## config.mk

```make
export PLATFORM = ihp-sg13g2
export DESIGN_NAME = feeder_fifo
export DESIGN_NICKNAME = d
export VERILOG_FILES = /design/src/rtl/feeder_fifo.sv
export SDC_FILE = /design/constraint.sdc
export NUM_CORES = 1
export LEC_CHECK = 0
export BUFFER_PORTS_ARGS = -buffer_cell sg13g2_buf_2
export CORE_MARGIN = 20
export CORE_UTILIZATION = 60
export CTS_CLUSTER_DIAMETER = 40
export DETAILED_ROUTE_END_ITERATION = 12
export PLACE_DENSITY = 0.82
export REMOVE_ABC_BUFFERS = 1
export SLEW_MARGIN = 20
export SYNTH_ARGS = -nofsm -noshare
export SYNTH_HDL_FRONTEND = slang
export SYNTH_SLANG_ARGS = --single-unit
```

## constraint.sdc

```tcl
create_clock -name i_clk -period 1.5 [get_ports i_clk]
set_input_delay 0.075 -clock i_clk [delete_from_list [all_inputs] [get_ports i_clk]]
set_output_delay 0.075 -clock i_clk [all_outputs]
set_load 0.02 [all_outputs]
```

## src/rtl/feeder_fifo.sv

```systemverilog
// rtl/feeder_fifo.sv - show-ahead word FIFO with last sideband between fetcher and feeder
module feeder_fifo #(
  parameter int DATA_W    = 64,
  parameter int POSITIONS = 8,
  parameter int AFULL_TH  = 6
) (
  input  logic                           i_clk,
  input  logic                           i_rstn,
  input  logic                           i_clear,
  input  logic                           i_push,
  input  logic [DATA_W-1:0]              i_data,
  input  logic                           i_last,
  input  logic                           i_pop,
  input  logic                           i_pipeline_en,
  output logic [DATA_W-1:0]              o_data,
  output logic                           o_last,
  output logic                           o_valid,
  output logic                           o_empty,
  output logic                           o_full,
  output logic                           o_afull,
  output logic [$clog2(POSITIONS+1)-1:0] o_count,
  output logic                           o_overflow,
  output logic                           o_underflow
);

  localparam int PW = (POSITIONS > 1) ? $clog2(POSITIONS) : 1;
  localparam int CW = $clog2(POSITIONS + 1);
  localparam logic [CW-1:0] FULL_CNT  = CW'(POSITIONS);
  localparam logic [CW-1:0] AFULL_CNT = CW'(AFULL_TH);
  localparam logic [PW-1:0] LAST_PTR  = PW'(POSITIONS - 1);

  logic [DATA_W:0] mem [POSITIONS];
  logic [DATA_W:0] head;
  logic [PW-1:0]   wr_ptr;
  logic [PW-1:0]   rd_ptr;
  logic [CW-1:0]   count;
  logic            overflow;
  logic            underflow;
  logic            empty;
  logic            full;
  logic            pop_eff;
  logic            pop_acc;
  logic            push_eff;

  assign empty    = (count == '0);
  assign full     = (count == FULL_CNT);
  assign pop_eff  = i_pop && i_pipeline_en;
  assign pop_acc  = pop_eff && !empty;
  // A pop in the same cycle frees the slot, so a push into a full FIFO still lands.
  assign push_eff = i_push && (!full || pop_eff);

  function automatic logic [PW-1:0] next_ptr(input logic [PW-1:0] p);
    next_ptr = (p == LAST_PTR) ? '0 : p + PW'(1);
  endfunction

  always_ff @(posedge i_clk) begin
    if (push_eff && !i_clear) begin
      mem[wr_ptr] <= {i_last, i_data};
    end
  end

  always_ff @(posedge i_clk or negedge i_rstn) begin
    if (!i_rstn) begin
      wr_ptr    <= '0;
      rd_ptr    <= '0;
      count     <= '0;
      overflow  <= 1'b0;
      underflow <= 1'b0;
    end else if (i_clear) begin
      wr_ptr    <= '0;
      rd_ptr    <= '0;
      count     <= '0;
      overflow  <= 1'b0;
      underflow <= 1'b0;
    end else begin
      if (push_eff) wr_ptr <= next_ptr(wr_ptr);
      if (pop_acc)  rd_ptr <= next_ptr(rd_ptr);
      case ({push_eff, pop_acc})
        2'b10:   count <= count + CW'(1);
        2'b01:   count <= count - CW'(1);
        default: count <= count;
      endcase
      if (i_push && full && !pop_eff) overflow <= 1'b1;
      if (pop_eff && empty) underflow <= 1'b1;
    end
  end

  assign head        = mem[rd_ptr];
  assign o_data      = empty ? '0 : head[DATA_W-1:0];
  assign o_last      = !empty && head[DATA_W];
  assign o_valid     = !empty;
  assign o_empty     = empty;
  assign o_full      = full;
  assign o_afull     = (count >= AFULL_CNT);
  assign o_count     = count;
  assign o_overflow  = overflow;
  assign o_underflow = underflow;

endmodule

```

# After elaboration in Yosys (flattened, before gate mapping)
# Memories as Yosys holds them, arrays and structs flattened.
# Index checks and enable logic that the tools add are counted.
# W data, S select, Z words.
# word_totals
elab_cells,50
regBits,12
input_bits,71
mem_count,1
output_inout_bits,75
ramBits,520
# mem_list
memory,words,word_bits,read_ports,rd_ports_with_merged_regs,wr,line_no,source
mem,8,65,1,0,1,32,logic [DATA_W:0] mem [POSITIONS];
# classes
eq_ne,5
addsub,4
reduce_logical,19
magnitude_cmp,1
n_mux,15
# op_table
operator,count
$mux W64,1
$mux W3,6
$logic_and A1 B1 Y1,8
$pmux W4 S2,1
$reduce_bool A2 Y1,4
$add A3 B1 Y3 const B,2
$eq A3 B3 Y1 const B,2
$mux W1,6
$add A4 B1 Y4 const B,1
$eq A4 B4 Y1 const B,1
$ge A4 B3 Y1 const B,1
$logic_not A1 Y1,4
$logic_not A4 Y1,1
$mux W4,1
$sub A4 B1 Y4 const B,1
$reduce_bool A3 Y1,1
$eq A2 B1 Y1 const B,1
$eq A2 B2 Y1 const B,1
$logic_or A1 B1 Y1,1

# Longest topological paths before layout
# logic_depth
ltp_word,7
depth_mapped,9
ltp_nobuf,5

# Worst setup path before layout
# Ideal clock, no wire load.
# synth_path
kind,register to register
startpoint,register count[1] (netlist: o_count[1])
endpoint,memory mem[6][14] (netlist bit)
path_slack_ns,0.247
required_time_ns,1.378
setup_ns,0.122
arrival_time_ns,1.131
stages_incl_launch_ff,10
cell_sequence,dfrbpq_1 buf_8 nor3_2 nand3_1 buf_4 nand4_1 buf_2 buf_16 buf_16 mux2_1
# synth_via
elab_chain_cells,7
# synth_rtl
element,line_no,source
from (decl),36,logic [CW-1:0] count;
from (signal assigned),79,2'b10: count <= count + CW'(1);
from (signal assigned),80,2'b01: count <= count - CW'(1);
from (signal assigned),81,default: count <= count;
$eq A4 B4 Y1,46,assign full = (count == FULL_CNT);
$logic_not A1 Y1,50,assign push_eff = i_push && (!full || pop_eff);
$logic_or A1 B1 Y1,50,
$logic_and A1 B1 Y1,50,
$logic_and A1 B1 Y1,57,if (push_eff && !i_clear) begin
$mux W1,57,
$mux W1 (implied by the code),58,"mem[wr_ptr] <= {i_last, i_data};"
to (decl),32,
# No other way between the ends.

# Worst setup path after layout
# layout_path
startpoint,register rd_ptr[2]
endpoint,output o_data[34]
# layout_via
elab_chain_cells,2
# layout_rtl
element,line_no,source
from (decl),35,logic [PW-1:0] rd_ptr;
from (signal assigned),77,if (pop_acc) rd_ptr <= next_ptr(rd_ptr);
$mem_v2 Z8 W65,n/a,
$mux W64,89,assign o_data = empty ? '0 : head[DATA_W-1:0];
to (decl),15,"output logic [DATA_W-1:0] o_data,"
# No other way between the ends.

==> impl_metrics.yaml <==
worst_setup_path:
  criticalPathCategory: "reg -> out"
  critical_path_required_ps: 1420
  worstPathArrival_ps: 1460
  worstSetupEndpointType: "output port"
  worstPathMaxFanout: 8
  critical_path.startpoint_type: "register"
  worst_r2r_path_depth: 5
cells_and_area:
  layout.filler_cells: 2197
  antenna_cells: 0
  layoutNonFillerInstCount: 2628
  nets: 2615
  drive_above_1_share_pct: 23.1
  design_area_mm2: 0.0612
  area.growth.synth_to_final_pct: 32.8
sta:
  grt_setup_unrepaired: "true"
  min_period_ps: 1540
  maxSlewViolCount: 0
  maxClockFrequency_mhz: 650
  final_hold_viol_count: 0
  post-route-worst-setup-slack_ps: -37.7
  finalSetupViolations: 16
  worstMarginPinSlew_ps: 275
  worst_clock_skew_ps: 6.97
  final_min_period_over_clock_period_pct: 103
  max_slew_margin_pct: 89.0
  fanout_violations: 1
floorplan:
  tapCellCount: 0
  pin_count: 146
  die-width_um: 317
  design.die.area_mm2: 0.101
  initial_core_utilization_pct: 61.2
  floorplan.rows: 72
  core_mm2: 0.0754
  dieHeight_um: 317
job:
  cap_viol_max_count: 0
placed_design:
  place_hpwl_um: 56800
  place_worst_setup_slack_ps: 41.9
  gp_congestion: 0.524
  placedInstanceArea_mm2: 0.0503
  io_buffer_count: 145
  place_inst: 2320
synthesis:
  commonest_cells_in_the_netlist: "sg13g2_dfrbpq_1 (532), sg13g2_mux2_1 (523), sg13g2_mux4_1 (130)"
  synth_largest_type_area_fraction_pct: 56.5
  synthCells: 1646
  synth.most_common_cell: "sg13g2_dfrbpq_1"
  synth_top_cell_by_area: "sg13g2_dfrbpq_1"
  yosys-top-cells-area: "sg13g2_dfrbpq_1 (57%), sg13g2_mux2_1 (21%), sg13g2_mux4_1 (11%), sg13g2_buf_16 (3.6%), sg13g2_buf_1 (1.6%)"
  seq_area_frac_synth_pct: 56.5
  yosys.cell_types.count: 32
  syn_area_mm2: 0.0461
  synth.ff_latch_count: 532
  yosys_warnings: 1
  yosys_most_used_dff: "sg13g2_dfrbpq_1"
  post_synth.cell_area_avg_um2: 28.0
routing:
  route.vias.total: 15767
  drt_iter0_markers: 693
  detail_route.wl_per_cell_um: 34.4
  viasPerCell: 6.00
  antenna_violating_nets_post_route: 0
  route.top_layer_used: "Metal5"
  drt_first_pass_iters: 4
  metal3_wirelength_um: 37700
  routedLengthmetal2_um: 50600
  detail_route.drc_violations: 0
  routed_wirelength_um: 90400
  route.metal4.wl_um: 2150
global_routing:
  grt_start_max_net_pins: 17
  via_count_of_the_first_global_routing_pass: 17115
  grt_first_pass_wirelength_um: 132000
  initial_antenna_violation_count: 0
  grt_usage_pct: 11.0
  total_overflow_reported_by_the_global_router: 0
clock_network:
  tritoncts.num_buffers: 121
  cts.clk_slew.worst_paths_ps: 20
  clk_path_buf_depth: 3
  clk_latency_ps: 420
  clk_root_buffer_cell: "sg13g2_buf_8"
  tritoncts: "built"
  h-tree-depth: 4
  count_of_clock_tree_sinks: 532
power:
  power.share.clock_pct: 41.4
  sequentialPowerShare_pct: 47.8
  power.leakage_nw: 1570
  switching_power_mw: 8.48
  sw_frac_of_total_pct: 18.1
  combinational_power_share_pct: 10.9
  p_total_mw: 46.8
  pd_cells_mw_per_mm2: 764
  ir_drop_mv: 11.9
  intPower_mw: 38.3
outcome:
  run_status: "complete, but fails checks"
  violations: "fanout limit, setup timing"
hold_path:
  min-delay-path-class: "in -> reg"
  min_delay_path_depth: 5
==> repair_timing <==
item | CTS | global route
resized for setup | 210 | 117
setup buffers | 16 | 15
pin swaps | 29 | 35
setup endpoints to repair | 67 | 91
hold buffers | 70 | 0
endpoints found under the hold margin | 531 | 0
==> kinds of logic after synthesis <==
group / Yosys count / synth area share [%]
flip-flops: 532 / 56.5
AND/OR/NAND/NOR: 181 / 3.40
other: 1 / 0.0157
AO/OA/AOI/OAI: 78 / 1.56
XOR/XNOR: 3 / 0.0944
multiplexers: 653 / 31.3
buffers and inverters: 198 / 7.08
==> registers in the layout, summed over array words and instances (netlist names) <==
signal and count:
mem 520, o_count 4, o_overflow 1, o_underflow 1
rd_ptr 3, wr_ptr 3
==> path summary, 6_finish.rpt <==
check,slack [ps],to,start
worst max-delay path,-40,o_data[34],rd_ptr[2]
worst min-delay path,100,o_count[1],i_pipeline_en
worst max register to register,10,mem[5][46],wr_ptr[0]
worst min register to register,280,o_overflow,o_overflow
max in group asynchronous,940,wr_ptr[1],i_rstn
min in group asynchronous,240,o_count[3],i_rstn
==> stage by stage <==
stage | hold slack, ps | TNS (ps) | util [%]
2_1_floorplan | 128 | -1051040 | -
3_3_place_gp | 277 | 0 | 66.7
3_5_place_dp | 276 | 0 | 66.7
4_1_cts | 20.7 | -1500 | 79.7
5_1_grt | 75.6 | -5580 | 81.2
6_report | 101 | -265 | 81.2
==> power groups by stage <==
stage | registers, mW | logic [mW] | clock network (mW)
2_1_floorplan | 22.2 | 3.04 | 0
3_3_place_gp | 22.3 | 3.72 | 0
3_5_place_dp | 22.4 | 3.81 | 0
4_1_cts | 22.3 | 4.56 | 19.3
5_1_grt | 22.5 | 5.41 | 20.0
6_report | 22.3 | 5.08 | 19.3
==> cell usage in the layout, fill, tap and decap left out, types with 3 or more instances in the layout <==
master,n
sg13g2_nand2_1,33
sg13g2_nor2b_1,6
sg13g2_dfrbpq_1,527
sg13g2_mux2_1,523
sg13g2_nor2_1,11
sg13g2_buf_8,132
sg13g2_and2_1,3
sg13g2_tiehi,520
sg13g2_a21oi_2,52
sg13g2_dlygate4sd3_1,70
sg13g2_buf_4,37
sg13g2_dfrbpq_2,5
sg13g2_mux4_1,130
sg13g2_inv_2,24
sg13g2_a21oi_1,19
sg13g2_and4_1,4
sg13g2_buf_1,55
sg13g2_nand2b_1,66
sg13g2_inv_1,23
sg13g2_nand3_1,9
sg13g2_o21ai_1,4
sg13g2_and3_1,3
sg13g2_buf_16,159
sg13g2_nand4_1,5
sg13g2_inv_4,15
sg13g2_buf_2,146
sg13g2_nand2_2,34
==> critical path: stages (launching register included) <==
cell             delay (ps)
sg13g2_dfrbpq_2         220
sg13g2_buf_16           110
sg13g2_buf_16            90
sg13g2_buf_4             80
sg13g2_mux4_1           210
sg13g2_nand2b_1          90
sg13g2_a21oi_2          120
sg13g2_buf_8            110
==> metal layers <==
metal | track usage [%] | vias up
Metal3 | 17.2 | 299
Metal5 | 0 | -
Metal4 | 0.335 | 2
Metal1 | - | 7897
Metal2 | 27.4 | 7569
==> layout make-up <==
| class | instances | area (µm²) | area share (%) |
|---|---|---|---|
| Sequential cell | 532 | 26100 | 42.6 |
| Multi-Input combinational cell | 915 | 17200 | 28.1 |
| Timing Repair Buffer | 450 | 7360 | 12.0 |
| Clock buffer | 149 | 6370 | 10.4 |
| Tie cell | 520 | 3770 | 6.16 |
| Clock inverter | 58 | 441 | 0.720 |
| Inverter | 4 | 21.8 | 0.0356 |
No activity file was read; power rests on OpenSTA's default activity.
